File: src/rtl/clock_pkg.sv
// Shared definitions for the OCXO clock-discipline blocks.
//   dac_spi_state_t : state encoding of the tuning-DAC SPI write controller
//   DAC_WIDTH       : width of the OCXO tuning DAC word
package clock_pkg;

   typedef enum logic [2:0] {
      IDLE,
      SETUP,
      SHIFT,
      HOLD,
      GAP
   } dac_spi_state_t;

   localparam int DAC_WIDTH = 16;

endpackage

File: src/rtl/dac_spi.sv
// SPI write controller for the OCXO tuning DAC (SPI mode 0, MSB first).
// Requests are coalesced through a one-deep shadow register, so only the
// newest word is ever sent. Transfers are blocked and aborted while the DAC
// is disabled or the OCXO supply is still in its power-up tristate window.
//
// Ports:
//   clk        system clock
//   rst        synchronous active-high reset
//   dac_ena    controller enable from the IO block
//   dac_tri    OCXO power-up tristate from the IO block (1 = do not drive)
//   dac_val    requested tuning word
//   dac_val_wr one-cycle strobe capturing dac_val
//   dac_sclk   SPI clock, idles low
//   dac_mosi   SPI data, changes on sclk falling
//   dac_cs_n   chip select, active low
//   dac_oe_n   pad output enable for sclk/mosi/cs_n (1 = tristate)
//   busy       high from cs_n falling through the end of the inter-frame gap
//   done       one-cycle pulse as cs_n rises after a completed transfer
//   dac_cur    last word fully transferred
module dac_spi
   import clock_pkg::*;
#(
   parameter int DATA_WIDTH = DAC_WIDTH,
   parameter int SCLK_DIV   = 5,
   parameter int CS_SETUP   = 2,
   parameter int CS_HOLD    = 2,
   parameter int CS_GAP     = 4
) (
   input  logic                  clk,
   input  logic                  rst,
   input  logic                  dac_ena,
   input  logic                  dac_tri,
   input  logic [DATA_WIDTH-1:0] dac_val,
   input  logic                  dac_val_wr,
   output logic                  dac_sclk,
   output logic                  dac_mosi,
   output logic                  dac_cs_n,
   output logic                  dac_oe_n,
   output logic                  busy,
   output logic                  done,
   output logic [DATA_WIDTH-1:0] dac_cur
);

   localparam int CNT_W = 16;
   localparam int BIT_W = (DATA_WIDTH > 1) ? $clog2(DATA_WIDTH) : 1;

   // Terminal counts for the single shared cycle counter.
   localparam logic [CNT_W-1:0] SETUP_LAST = CNT_W'(CS_SETUP - 1);
   localparam logic [CNT_W-1:0] HALF_LAST  = CNT_W'(SCLK_DIV - 1);
   localparam logic [CNT_W-1:0] BITC_LAST  = CNT_W'(2 * SCLK_DIV - 1);
   localparam logic [CNT_W-1:0] HOLD_LAST  = CNT_W'(CS_HOLD - 1);
   localparam logic [CNT_W-1:0] GAP_LAST   = CNT_W'(CS_GAP - 1);
   localparam logic [BIT_W-1:0] BIT_LAST   = BIT_W'(DATA_WIDTH - 1);

   dac_spi_state_t        state_q, state_d;
   logic [CNT_W-1:0]      cnt_q, cnt_d;
   logic [BIT_W-1:0]      bit_q, bit_d;
   logic [DATA_WIDTH-1:0] shreg_q, shreg_d;
   logic [DATA_WIDTH-1:0] word_q, word_d;     // word of the frame in flight
   logic [DATA_WIDTH-1:0] shadow_q, shadow_d;
   logic                  pending_q, pending_d;
   logic                  sclk_q, sclk_d;
   logic                  mosi_q, mosi_d;
   logic                  cs_n_q, cs_n_d;
   logic                  oe_n_q, oe_n_d;
   logic                  busy_q, busy_d;
   logic                  done_q, done_d;
   logic [DATA_WIDTH-1:0] cur_q, cur_d;

   logic                  go;
   logic [DATA_WIDTH-1:0] launch_word;

   assign go = dac_ena & ~dac_tri;
   // A strobe in the launch cycle bypasses the shadow so it is not lost.
   assign launch_word = dac_val_wr ? dac_val : shadow_q;

   always_comb begin
      state_d   = state_q;
      cnt_d     = cnt_q;
      bit_d     = bit_q;
      shreg_d   = shreg_q;
      word_d    = word_q;
      shadow_d  = shadow_q;
      pending_d = pending_q;
      sclk_d    = sclk_q;
      mosi_d    = mosi_q;
      cs_n_d    = cs_n_q;
      busy_d    = busy_q;
      done_d    = 1'b0;
      cur_d     = cur_q;
      oe_n_d    = ~dac_ena | dac_tri;

      if (dac_val_wr) begin
         shadow_d  = dac_val;
         pending_d = 1'b1;
      end

      case (state_q)
         IDLE: begin
            if (go && (pending_q || dac_val_wr)) begin
               state_d   = SETUP;
               cnt_d     = '0;
               bit_d     = '0;
               shreg_d   = launch_word;
               word_d    = launch_word;
               mosi_d    = launch_word[DATA_WIDTH-1];
               cs_n_d    = 1'b0;
               busy_d    = 1'b1;
               pending_d = 1'b0;
            end
         end
         SETUP: begin
            if (cnt_q == SETUP_LAST) begin
               state_d = SHIFT;
               cnt_d   = '0;
            end else begin
               cnt_d = cnt_q + 1'b1;
            end
         end
         SHIFT: begin
            // Each bit: SCLK_DIV cycles low then SCLK_DIV cycles high.
            cnt_d = cnt_q + 1'b1;
            if (cnt_q == HALF_LAST) begin
               sclk_d = 1'b1;
            end
            if (cnt_q == BITC_LAST) begin
               cnt_d  = '0;
               sclk_d = 1'b0;
               if (bit_q == BIT_LAST) begin
                  state_d = HOLD;
               end else begin
                  bit_d   = bit_q + 1'b1;
                  shreg_d = shreg_q << 1;
                  mosi_d  = shreg_d[DATA_WIDTH-1];
               end
            end
         end
         HOLD: begin
            if (cnt_q == HOLD_LAST) begin
               state_d = GAP;
               cnt_d   = '0;
               cs_n_d  = 1'b1;
               mosi_d  = 1'b0;
               done_d  = 1'b1;
               cur_d   = word_q;
            end else begin
               cnt_d = cnt_q + 1'b1;
            end
         end
         GAP: begin
            if (cnt_q == GAP_LAST) begin
               state_d = IDLE;
               cnt_d   = '0;
               busy_d  = 1'b0;
            end else begin
               cnt_d = cnt_q + 1'b1;
            end
         end
         default: begin
            state_d = IDLE;
         end
      endcase

      // Losing go aborts whatever is in progress. An interrupted frame is
      // re-queued unless something newer is already waiting; a frame that
      // already completed (GAP) is not resent.
      if (state_q != IDLE && !go) begin
         state_d = IDLE;
         cnt_d   = '0;
         cs_n_d  = 1'b1;
         sclk_d  = 1'b0;
         mosi_d  = 1'b0;
         busy_d  = 1'b0;
         done_d  = 1'b0;
         cur_d   = cur_q;
         if (state_q != GAP && !pending_q && !dac_val_wr) begin
            shadow_d  = word_q;
            pending_d = 1'b1;
         end
      end
   end

   always_ff @(posedge clk) begin
      if (rst) begin
         state_q   <= IDLE;
         cnt_q     <= '0;
         bit_q     <= '0;
         shreg_q   <= '0;
         word_q    <= '0;
         shadow_q  <= '0;
         pending_q <= 1'b0;
         sclk_q    <= 1'b0;
         mosi_q    <= 1'b0;
         cs_n_q    <= 1'b1;
         oe_n_q    <= 1'b1;
         busy_q    <= 1'b0;
         done_q    <= 1'b0;
         cur_q     <= '0;
      end else begin
         state_q   <= state_d;
         cnt_q     <= cnt_d;
         bit_q     <= bit_d;
         shreg_q   <= shreg_d;
         word_q    <= word_d;
         shadow_q  <= shadow_d;
         pending_q <= pending_d;
         sclk_q    <= sclk_d;
         mosi_q    <= mosi_d;
         cs_n_q    <= cs_n_d;
         oe_n_q    <= oe_n_d;
         busy_q    <= busy_d;
         done_q    <= done_d;
         cur_q     <= cur_d;
      end
   end

   assign dac_sclk = sclk_q;
   assign dac_mosi = mosi_q;
   assign dac_cs_n = cs_n_q;
   assign dac_oe_n = oe_n_q;
   assign busy     = busy_q;
   assign done     = done_q;
   assign dac_cur  = cur_q;

endmodule

File: config.mk
export PLATFORM = asap7
export DESIGN_NAME = dac_spi
export DESIGN_NICKNAME = d
export VERILOG_FILES = /design/src/rtl/clock_pkg.sv /design/src/rtl/dac_spi.sv
export SDC_FILE = /design/constraint.sdc
export NUM_CORES = 1
export LEC_CHECK = 0
export BUFFER_PORTS_ARGS = -buffer_cell BUFx4_ASAP7_75t_R
export CAP_MARGIN = 25
export CORE_UTILIZATION = 65
export CORNER = WC
export DETAILED_ROUTE_END_ITERATION = 10
export PLACE_DENSITY = 0.89
export SETUP_SLACK_MARGIN = 2.0
export SLEW_MARGIN = 20
export SYNTH_ARGS = -nofsm -noshare
export SYNTH_HDL_FRONTEND = slang
export SYNTH_SLANG_ARGS = --single-unit
File: constraint.sdc
# times in ps, capacitances in fF
create_clock -name clk -period 1170 [get_ports clk]
set_clock_uncertainty 15 [all_clocks]
set_input_delay 117 -clock clk [delete_from_list [all_inputs] [get_ports clk]]
set_output_delay 117 -clock clk [all_outputs]
set_load 0.5 [all_outputs]
* Yosys cells after proc, flatten, opt, wreduce, memory -nomap -nowiden *
Cells that the tools add are included.

storage, ports and cells
  flip-flop bits (word level) = 93
  input port bits = 21
  output and inout port bits = 22
  logic and storage cells = 109

operators by class
  add/sub/neg operators = 2
  equal/unequal tests = 17
  muxes and demuxes = 42
  bitwise operators = 6
  reduce and logical (&&, ||, !) cells = 28

operators with widths
  operator                 count
  $mux W16                 7
  $pmux W16 S4             1
  $mux W15                 3
  $pmux W15 S2             1
  $mux W3                  6
  $add A16 B1 Y16 const B  1
  $eq A16 B1 Y1 const B    1
  $eq A16 B2 Y1 const B    1
  $eq A16 B3 Y1 const B    1
  $eq A16 B4 Y1 const B    1
  $mux W1                  16
  $pmux W3 S5              1
  $ne A2 B2 Y1 const B     7
  $mux W4                  3
  $reduce_and A3 Y1        3
  $pmux W4 S2              1
  $reduce_bool A2 Y1       4
  $eq A3 B2 Y1 const B     2
  $reduce_and A2 Y1        3
  $reduce_and A6 Y1        1
  $reduce_bool A3 Y1       2
  $reduce_and A5 Y1        1
  $add A4 B1 Y4 const B    1
  $eq A4 B4 Y1 const B     1
  16 further kinds         26

* Depth between registers and ports, before layout *
Gate-level depths: netlist (run 1).

  depth after elaboration = 7
  gate-level depth with buffers = 8
  gate-level depth less buffers = 5

* Least setup slack after synthesis (run 1) *
Ideal clock, no wire load.

  path kind = flip-flop to flip-flop
  start = reg cnt_q[7]
  end = reg bit_q[1]
  library setup time = 27.6 ps
  arrival time = 466.4 ps
  data required time = 1127.4 ps
  path slack = 661.1 ps
  stages on the path, launching flop included = 8
  buffers on the path = 2
  clock period less this slack = 508.9 ps
  path through = DFFHQNx1 -> AND5x1 -> AND5x2 -> AO21x1 -> BUFx2 -> AND4x1 -> AO32x1 -> BUFx2

on the way
  longest elaborated chain between the ends = 3

RTL lines
  what                                line            RTL
  start, declared                     dac_spi.sv:56   logic [CNT_W-1:0] cnt_q, cnt_d;
  start signal, assigned              dac_spi.sv:201  cnt_q <= cnt_d;
  $eq A16 B4 Y1                       dac_spi.sv:126  if (cnt_q == BITC_LAST) begin
  $ne A2 B2 Y1 (no source line)       -
  $reduce_and A4 Y1 (no source line)  -
  end signal, assigned                dac_spi.sv:202  bit_q <= bit_d;
  end, declared                       dac_spi.sv:57   logic [BIT_W-1:0] bit_q, bit_d;

No other way between the ends.
A chain may end at the register's enable or synchronous reset.

* Worst setup path after layout (run 1) *
  start = reg state_q[1]
  end = reg bit_q[2]

on the way
  longest elaborated chain between the ends = 3
  elaborated cells on any way between the ends = 8
  classes of those cells = 4 x eq/ne; 1 x mux; 3 x reduce/logical

RTL lines
  what                                                                        line            RTL
  start, declared                                                             dac_spi.sv:55   dac_spi_state_t state_q, state_d;
  start signal, assigned                                                      dac_spi.sv:200  state_q <= state_d;
  $eq A3 B2 Y1 / $logic_not A3 Y1 (equally long branches)                     dac_spi.sv:98   case (state_q)
  $ne A2 B2 Y1 (no source line) / $reduce_bool A2 Y1 (equally long branches)  -
  $reduce_and A4 Y1 (no source line)                                          -

Several ways; a longest one is shown, not always the timed one.

==> metrics.cfg, run 1 <==
[status]
status=completed

[critical_path]
worstSetupStartpointType=flip-flop
rr_startpoint=state_q[1]$_SDFFE_PP0P_
crit_start=state_q[1]$_SDFFE_PP0P_
crit_fanout=22
r2r_slack_ps=455
crit_required_ps=1231
cp_data_arrival_time_ps=775
critPathKind=reg2reg
cp-end-kind=flip-flop

[routing]
dr.pass1.iters=5
wl_per_cell_um=2.01
wl_m2_um=467
drc=0
dr_wl_m4_um=136
via_count=4926
wl_um=1270
ant_nets=0
m3_wirelength_um=632
vias_per_cell=7.79
drt_iter0_drc=138

[final_layout]
antennaDiodeCount=0
syn_to_final_growth_pct=2.19
final_area_um2=75.6
final_nets=570
drive_above_1_share=0.327
final_common_cell=DFFHQNx1
final_cell_mix=DFFHQNx1 (93), NAND2x1 (71), INVx1 (64)

[timing]
drv_slew=0
min_period_over_period=0.611
rsz0062_at_grt=no
finalSetupViolCount=0
relSlewSlack=0.242
max_freq_ghz=1.40
setup_tns_ps=0
final.min_clock_period_ps=715
tightest_slew_ps=243
hold_violations=0

[yosys]
ys_seq_area_frac=0.367
ys_types=38
async_reset_ff_frac=0
ys_ff_latch=93
avgSynthCellArea_um2=0.126
synth_warnings=1
netlist_area_um2=74.0
synth_flop_cell=DFFHQNx1
synthCells=589
synth_fp_nets=610

[clock_network]
cts_made_buffers=9
cts.htree.levels=3
insertion_delay_ps=99
cts-root-buf=BUFx4
cts_setup_buffers=0
hold_buffers=0
cts_tree=done
postCtsResizedCells=0
clockBufferDepth=2
numClockSinks=93
clkTransAtPathRegs_ps=45

[pwr]
pwr_density_cell_mw_per_mm2=3070
ir_drop_uv=1750
p_comb_frac=0.344
sw_frac_of_total=0.347
clkPwrFrac=0.221
static-leakage-power_nw=940
intPower_w=0.000150
switchingPower_w=0.0000806
p_seq_frac=0.435

[worst_hold_path]
min_path_type=in2reg
hold_path_startpoint=rst

[global_route]
grt_start_max_net_pins=54
grt_pass1_vias=4499
grt_use_total=0.0979
gr-total-overflow=0
grt_pass1_wl_um=2100

[floorplanning]
fp.coreArea_um2=112
die_y_um=12.7
ios=43
die_area_um2=160
die_x_um=12.7
start_util=0.660
row_count=39

[placed_design]
port_buffers=42
place.gp.congestion=0.588
dpl_cell_area_um2=73.3
place_hpwl_um=851

[run]
drv_cap=0

## worst paths after layout
kind | endpoint | cells past startpoint
min reg2reg | shreg_q[6]$_SDFFE_PP0P_ | 1
max | bit_q[2]$_SDFFE_PP0P_ | 5
max reg2reg | bit_q[2]$_SDFFE_PP0P_ | 5
min | pending_q$_SDFF_PP0_ | 2
## layout make-up
cell class	instances	area, µm²
tap	78	2.27
clock inverter	5	0.773
fill	520	36.4
inverter	65	2.86
sequential	93	27.1
multi-input combinational	336	36.6
timing repair buffer	44	4.43
clock buffer	11	1.56
## state kept, by name, summed over array words and instances, names as in the netlist, 3 cells and up
signal,flops
cnt_q,16
dac_cur,16
shadow_q,16
word_q,16
shreg_q,15
bit_q,4
state_q,3
## Yosys cell counts (3+ instances only)
library cell / n / share of area
OR5x1: 3 / 0.0047
BUFx3: 12 / 0.014
AO31x2: 3 / 0.0095
AOI211x1: 18 / 0.043
AOI21x1: 7 / 0.011
OA211x2: 56 / 0.088
XNOR2x2: 3 / 0.0065
AO21x1: 23 / 0.027
AO211x2: 5 / 0.016
DFFHQNx1: 93 / 0.37
BUFx6f: 4 / 0.0079
AND5x1: 4 / 0.0063
OA21x2: 24 / 0.033
OR4x1: 5 / 0.0069
AND4x1: 25 / 0.034
AND3x1: 27 / 0.032
BUFx2: 78 / 0.077
OR3x1: 11 / 0.013
OAI21x1: 4 / 0.0063
INVx1: 65 / 0.038
NOR2x1: 12 / 0.014
AND2x2: 15 / 0.018
NAND2x1: 71 / 0.084
## worst max-delay path: stages (launching register included)
cell	delay [ps]
DFFHQNx1	121
INVx1	133
NAND2x1	119
AOI21x1	70
OR3x1	137
AO221x1	93
## metrics by stage
step	setup slack, ps	utilization	hold slack (ps)	cells	power (W)
2_1_floorplan	661	-	67.0	589	0.000181
3_3_place_gp	493	0.654	69.9	616	0.000181
3_5_place_dp	476	0.654	69.5	616	0.000183
4_1_cts	467	0.675	54.2	632	0.000231
5_1_grt	430	0.675	52.0	632	0.000238
6_report	455	0.675	56.4	632	0.000232
## layer usage
metal | vias to the layer above | part of all wire | global-route usage
M7 | - | 0 | 0
M2 | 2650 | 0.37 | 0.220
M1 | 1909 | - | -
M5 | 0 | 0.025 | 0.0286
M6 | 0 | 0 | 0
M3 | 330 | 0.50 | 0.201
M4 | 37 | 0.11 | 0.0272
## cells by family after synthesis
group / Yosys count / share of synthesized area
buffers and inverters: 160 / 0.139
and+or+nand+nor: 184 / 0.234
AOI/OAI and AO/OA: 148 / 0.252
xor gates and xnor gates: 4 / 0.00867
DFF: 93 / 0.367
## power groups by stage
stage / logic (W) / registers, W / clock network, W
2_1_floorplan: 0.0000782 / 0.000103 / 0
3_3_place_gp: 0.0000774 / 0.000104 / 0
3_5_place_dp: 0.0000787 / 0.000104 / 0
4_1_cts: 0.0000791 / 0.000101 / 0.0000511
5_1_grt: 0.0000832 / 0.000102 / 0.0000534
6_report: 0.0000798 / 0.000101 / 0.0000512
(Power assumes the default switching activity.)
==> inputs of run 2 (changes only) <==
CORE_UTILIZATION = 61   (was 65)
PLACE_DENSITY = 0.84   (was 0.89)
clock period = 750 ps   (was 1170 ps; I/O delays follow)
==> run 2 against run 1 <==
Compared with the run above:
- count of clock-buffer cells in the layout is the same
- critical path type unchanged
- largest cell class unchanged
- flip-flop and latch count is the same
- via count shrank 0.53%
- cell count grew 0.63%
- non-clock buffer count grew 2
==> metrics.cfg, run 2 (synthesized netlist as in run 1, its figures left out) <==
[pwr]
ir_drop_uv=2580  ; +47%
pwr_density_cell_mw_per_mm2=4620  ; +50%
p_seq_frac=0.454  ; +0.019
static-leakage-power_nw=931  ; -0.96%
sw_frac_of_total=0.351  ; +0.00417
switchingPower_w=0.000122  ; +51%
clkPwrFrac=0.187  ; -0.034
intPower_w=0.000224  ; +49%
p_comb_frac=0.359  ; +0.015

[placed_design]
place_hpwl_um=884  ; +3.9%
port_buffers=42  ; unchanged
dpl_cell_area_um2=73.5  ; +0.28%
place.gp.congestion=0.586  ; -0.31%

[timing]
max_freq_ghz=1.70  ; +22%
min_period_over_period=0.783  ; +0.172
tightest_slew_ps=233  ; -9.14 ps
relSlewSlack=0.271  ; +0.0286
rsz0062_at_grt=no
setup_tns_ps=0  ; unchanged
drv_slew=0  ; unchanged
hold_violations=0  ; unchanged
final.min_clock_period_ps=587  ; -127 ps
finalSetupViolCount=0  ; unchanged

[critical_path]
worst-path-buf-inv=0  ; -1
r2r-end=bit_q[3]$_SDFFE_PP0P_
r2r_slack_ps=163  ; -293 ps
crit_top_cell=AND5x1
cp_cell_sequence=AND5x1 -> AND5x2 -> AO21x1 -> AND5x1 -> OA211x2
cp_data_arrival_time_ps=649  ; -127 ps
worstSetupStartpointType=flip-flop
rr_startpoint=cnt_q[7]$_SDFFE_PP0P_
cpMaxStageDelayCell=AO21x1
cp-end-kind=flip-flop
crit_fanout=21  ; -4.5%
critPathKind=reg2reg
max_stage_delay_ps=129  ; -8 ps
crit_required_ps=811  ; -419 ps
cp.depth=5  ; unchanged
reg2regPathDepth=5  ; unchanged
cp_top_family=simple AND/OR/NAND/NOR gates

[clock_network]
cts_setup_buffers=0  ; unchanged
hold_buffers=0  ; unchanged
cts.htree.levels=3  ; unchanged
insertion_delay_ps=97  ; -2 ps
clkTransAtPathRegs_ps=41  ; -4 ps
postCtsResizedCells=0  ; unchanged
cts_tree=done
cts-root-buf=BUFx4
cts_made_buffers=9  ; unchanged
clockBufferDepth=2  ; unchanged
numClockSinks=93  ; unchanged

[routing]
via_count=4900  ; -0.53%
ant_nets=0  ; unchanged
wl_per_cell_um=2.03  ; +1.0%
drt_iter0_drc=171  ; +24%
vias_per_cell=7.70  ; -1.2%
wl_um=1290  ; +1.7%
drc=0  ; unchanged
dr.pass1.iters=4  ; -1

[worst_hold_path]
hold_path_startpoint=rst
holdPathStages=2  ; unchanged
whs_endpoint=pending_q$_SDFF_PP0_
min_path_type=in2reg

[final_layout]
syn_to_final_growth_pct=1.48
final_cell_mix=DFFHQNx1 (93), NAND2x1 (71), INVx1 (64)
final_common_cell=DFFHQNx1
antennaDiodeCount=0  ; unchanged
final_area_um2=75.1  ; -0.69%
final_nets=572  ; +0.35%
drive_above_1_share=0.329  ; +0.00242
nFillCells=598  ; +15%

[global_route]
grt_use_total=0.0949  ; -0.00293
grt_pass1_wl_um=2080  ; -0.86%
grt_start_max_net_pins=43  ; -20%
gr-total-overflow=0  ; unchanged
grt_pass1_vias=4493  ; -0.13%

[floorplanning]
ios=43  ; unchanged
start_util=0.625  ; -0.0355
die_y_um=13.0  ; +2.7%
fp.coreArea_um2=118  ; +5.7%
die_area_um2=169  ; +5.5%
die_x_um=13.0  ; +2.7%
row_count=40  ; +2.6%

[status]
status=completed

[run]
drv_cap=0  ; unchanged

==> run 2: changes by cell type in the layout (fill, tap and decap cells not counted), sizes merged <==
| cell | change |
|---|---|
| BUF | +2 |
| CKINVDC | -1 |
| INV | +1 |
==> run 2: layout make-up <==
cell class	count	area [µm²]	share of cell area
multi-input combinational	336	36.6	0.487
sequential	93	27.1	0.361
timing repair buffer	46	4.58	0.0610
inverter	65	2.86	0.0381
tap	80	2.33	0.0311
clock buffer	11	1.20	0.0159
clock inverter	5	0.408	0.00544
==> run 2: layer usage <==
layer	up-vias	track usage	wire, µm
M1	1913	-	-
M2	2666	0.219	490
M3	280	0.189	646
M4	41	0.0239	118
M5	0	0.0321	33
M6	0	0	0
M7	-	0	0
==> run 2: power by group through the flow <==
stage | registers [W] | clock network (W) | logic (W)
2_1_floorplan | 0.000160 | 0 | 0.000122
3_3_place_gp | 0.000162 | 0 | 0.000121
3_5_place_dp | 0.000162 | 0 | 0.000123
4_1_cts | 0.000157 | 0.0000652 | 0.000123
5_1_grt | 0.000158 | 0.0000689 | 0.000130
6_report | 0.000157 | 0.0000649 | 0.000124
==> run 2: how the worst max path moves through the flow <==
stage	startpoint	endpoint	slack [ps]
floorplan	cnt_q[7]$_SDFFE_PP0P_	bit_q[1]$_SDFFE_PP0P_	241
global route	cnt_q[9]$_SDFFE_PP0P_	bit_q[3]$_SDFFE_PP0P_	151
global placement	cnt_q[7]$_SDFFE_PP0P_	bit_q[3]$_SDFFE_PP0P_	184
finish	cnt_q[7]$_SDFFE_PP0P_	bit_q[3]$_SDFFE_PP0P_	163
detailed placement	cnt_q[7]$_SDFFE_PP0P_	bit_q[3]$_SDFFE_PP0P_	173
CTS	cnt_q[7]$_SDFFE_PP0P_	bit_q[3]$_SDFFE_PP0P_	169
==> run 2: worst reg2reg max path: stages, from the launching register on <==
cell and delay, ps:
DFFHQNx1 118, AND5x1 89, AND5x2 87, AO21x1 129, AND5x1 91, OA211x2 40
==> run 2: metrics by stage <==
stage	setup slack [ps]	cells	total power, W	hold slack [ps]	utilization
floorplan	241	589	0.000282	67.0	-
global placement	184	620	0.000283	70.5	0.621
detailed placement	173	620	0.000285	69.9	0.621
CTS	169	636	0.000346	13.5	0.634
global route	151	636	0.000357	10.7	0.634
finish	163	636	0.000346	16.5	0.634
==> inputs of run 3 (changes only) <==
CORE_UTILIZATION = 55   (was 61)
PLACE_DENSITY = 0.81   (was 0.84)
clock period = 530 ps   (was 750 ps; I/O delays follow)
==> run 3 against run 2 <==
Compared with the run above:
- highest routed layer unchanged
- fmax rose by 17%
- largest cell class unchanged
- via count grew 0.12%
- flip-flop and latch count is the same
==> metrics.cfg, run 3 (synthesized netlist as in run 1, its figures left out) <==
[status]
status=completed

[final_layout]
instances_no_fill=663  ; +4.2%
final_common_cell=DFFHQNx1
nFillCells=637  ; +6.5%
register_area_um2=27.1  ; unchanged
antennaDiodeCount=0  ; unchanged
drive_above_1_share=0.356  ; +0.0266
multi_input_area_um2=36.6  ; unchanged
final_cell_mix=DFFHQNx1 (93), NAND2x1 (71), INVx1 (64)
final_nets=595  ; +4.0%
syn_to_final_growth_pct=5.05

[pwr]
ir_drop_uv=1900  ; -26%
clkPwrFrac=0.216  ; +0.029
static-leakage-power_nw=983  ; +5.5%
switchingPower_w=0.000176  ; +44%
finalPower_w=0.000512  ; +48%
intPower_w=0.000336  ; +50%
p_comb_frac=0.353  ; -0.006
sw_frac_of_total=0.343  ; -0.00862
p_seq_frac=0.431  ; -0.023
pwr_density_cell_mw_per_mm2=6590  ; +43%

[global_route]
grt_start_max_net_pins=54  ; +26%
grt_use_total=0.0868  ; -0.00815
grt_pass1_wl_um=2070  ; -0.43%
grt_pass1_vias=4672  ; +4.0%
gr-total-overflow=0  ; unchanged

[critical_path]
crit_fanout=14  ; -33%
cp_cell_sequence=AND5x1 -> AND5x2 -> AOI21x1 -> OR3x1 -> BUFx2 -> AOI211x1
rr_startpoint=cnt_q[15]$_SDFFE_PP0P_
reg2regPathDepth=6  ; +1
critPathKind=reg2reg
cp_data_arrival_time_ps=561  ; -88 ps
crit_required_ps=588  ; -224 ps
worst-path-buf-inv=1  ; +1
r2r_slack_ps=27  ; -136 ps
cpMaxStageDelayCell=DFFHQNx1
r2r-end=shreg_q[8]$_SDFFE_PP0P_
cp_top_family=simple AND/OR/NAND/NOR gates
worstSetupStartpointType=flip-flop
cp-end-kind=flip-flop
max_stage_delay_ps=99  ; -30 ps

[placed_design]
port_buffers=42  ; unchanged
dp_cells=644  ; +3.9%
place.gp.congestion=0.576  ; -1.7%
place_hpwl_um=901  ; +1.8%

[timing]
relSlewSlack=0.510  ; +0.239
setup_tns_ps=0  ; unchanged
tightest_slew_ps=157  ; -76.5 ps
final.min_clock_period_ps=503  ; -84.2 ps
drv_slew=0  ; unchanged
min_period_over_period=0.950  ; +0.166
rsz0062_at_grt=no
max_freq_ghz=1.99  ; +17%
finalSetupViolCount=0  ; unchanged
hold_violations=0  ; unchanged

[clock_network]
hold_buffers=3  ; +3
clockBufferDepth=2  ; unchanged
cts_tree=done
cts.htree.levels=3  ; unchanged
cts_setup_buffers=0  ; unchanged
insertion_delay_ps=98  ; +2 ps
clkTransAtPathRegs_ps=44  ; +3 ps
cts-root-buf=BUFx4
numClockSinks=93  ; unchanged
cts_made_buffers=9  ; unchanged
postCtsResizedCells=0  ; unchanged

[floorplanning]
fp.coreArea_um2=131  ; +11%
row_count=42  ; +5.0%
die_area_um2=185  ; +9.2%
die_y_um=13.6  ; +4.5%
start_util=0.565  ; -0.0603
die_x_um=13.6  ; +4.5%
ios=43  ; unchanged

[routing]
m3_wirelength_um=639  ; -1.1%
drc=0  ; unchanged
ant_nets=0  ; unchanged
wl_um=1250  ; -2.8%
via_count=4906  ; +0.12%
drt_iter0_drc=118  ; -31%
wl_per_cell_um=1.89  ; -6.8%
vias_per_cell=7.40  ; -4.0%
dr_wl_m4_um=92  ; -22%
dr.pass1.iters=3  ; -1
wl_m2_um=478  ; -2.4%

[worst_hold_path]
min_path_type=in2reg
hold_path_startpoint=rst
holdPathStages=3  ; +1
whs_endpoint=shreg_q[0]$_SDFFE_PP0P_

[run]
drv_cap=0  ; unchanged

run 3: changes by cell type in the layout (fill, tap and decap cells not counted):
cell / previous run / this run
BUFx5: 0 / 2
BUFx2: 5 / 24
BUFx6f: 0 / 1
INVx3: 4 / 1
BUFx24: 0 / 1
BUFx3: 0 / 1
INVx5: 0 / 1
CKINVDCx6p67: 0 / 1
run 3: worst max path at each step:
| stage | from | end | slack (ps) | cells after the start |
|---|---|---|---|---|
| 2_1_floorplan | cnt_q[7]$_SDFFE_PP0P_ | bit_q[1]$_SDFFE_PP0P_ | 21 | 7 |
| 3_3_place_gp | cnt_q[15]$_SDFFE_PP0P_ | shreg_q[4]$_SDFFE_PP0P_ | 49 | 6 |
| 3_5_place_dp | cnt_q[4]$_SDFFE_PP0P_ | cnt_q[12]$_SDFFE_PP0P_ | 39 | 5 |
| 4_1_cts | cnt_q[15]$_SDFFE_PP0P_ | shreg_q[8]$_SDFFE_PP0P_ | 30 | 6 |
| 5_1_grt | cnt_q[15]$_SDFFE_PP0P_ | shreg_q[8]$_SDFFE_PP0P_ | 9 | 6 |
| 6_report | cnt_q[15]$_SDFFE_PP0P_ | shreg_q[8]$_SDFFE_PP0P_ | 27 | 6 |
run 3: area by class of cell:
type | count | share of cell area
clock inverters | 4 | 0.00826
repair buffers | 69 | 0.0827
well taps | 84 | 0.0315
multi-input cells | 336 | 0.471
flip-flops and latches | 93 | 0.349
clock buffers | 12 | 0.0210
inverters | 65 | 0.0368
run 3: routing by layer:
metal,share of wire,up-vias,GRT usage
M7,0,-,0
M6,0,0,0
M5,0.034,0,0.0305
M4,0.073,49,0.0237
M3,0.51,235,0.176
M2,0.38,2663,0.193
M1,-,1959,-
run 3: power by group through the flow:
| stage | clock network, W | logic, W | registers, W |
|---|---|---|---|
| after floorplan | 0 | 0.000172 | 0.000227 |
| after global placement | 0 | 0.000177 | 0.000228 |
| after detailed placement | 0 | 0.000179 | 0.000228 |
| after CTS | 0.000112 | 0.000180 | 0.000221 |
| after global routing | 0.000117 | 0.000190 | 0.000222 |
| final | 0.000111 | 0.000181 | 0.000221 |
run 3: worst reg2reg max path, stage delays in order (launching register included):
cell and delay [ps]:
DFFHQNx1 99, AND5x1 78, AND5x2 88, AOI21x1 39
OR3x1 59, BUFx2 69, AOI211x1 33
run 3: stage by stage:
stage               hold slack, ps  setup WS [ps]  utilization  cell area (µm²)
finish                        15.9           26.7        0.593             77.7
CTS                           13.6           29.7        0.593             77.7
global route                  14.1           8.61        0.593             77.7
global placement              70.1           48.5        0.574             75.2
floorplan                     61.3           21.1            -             74.0
detailed placement            69.4           38.8        0.574             75.2
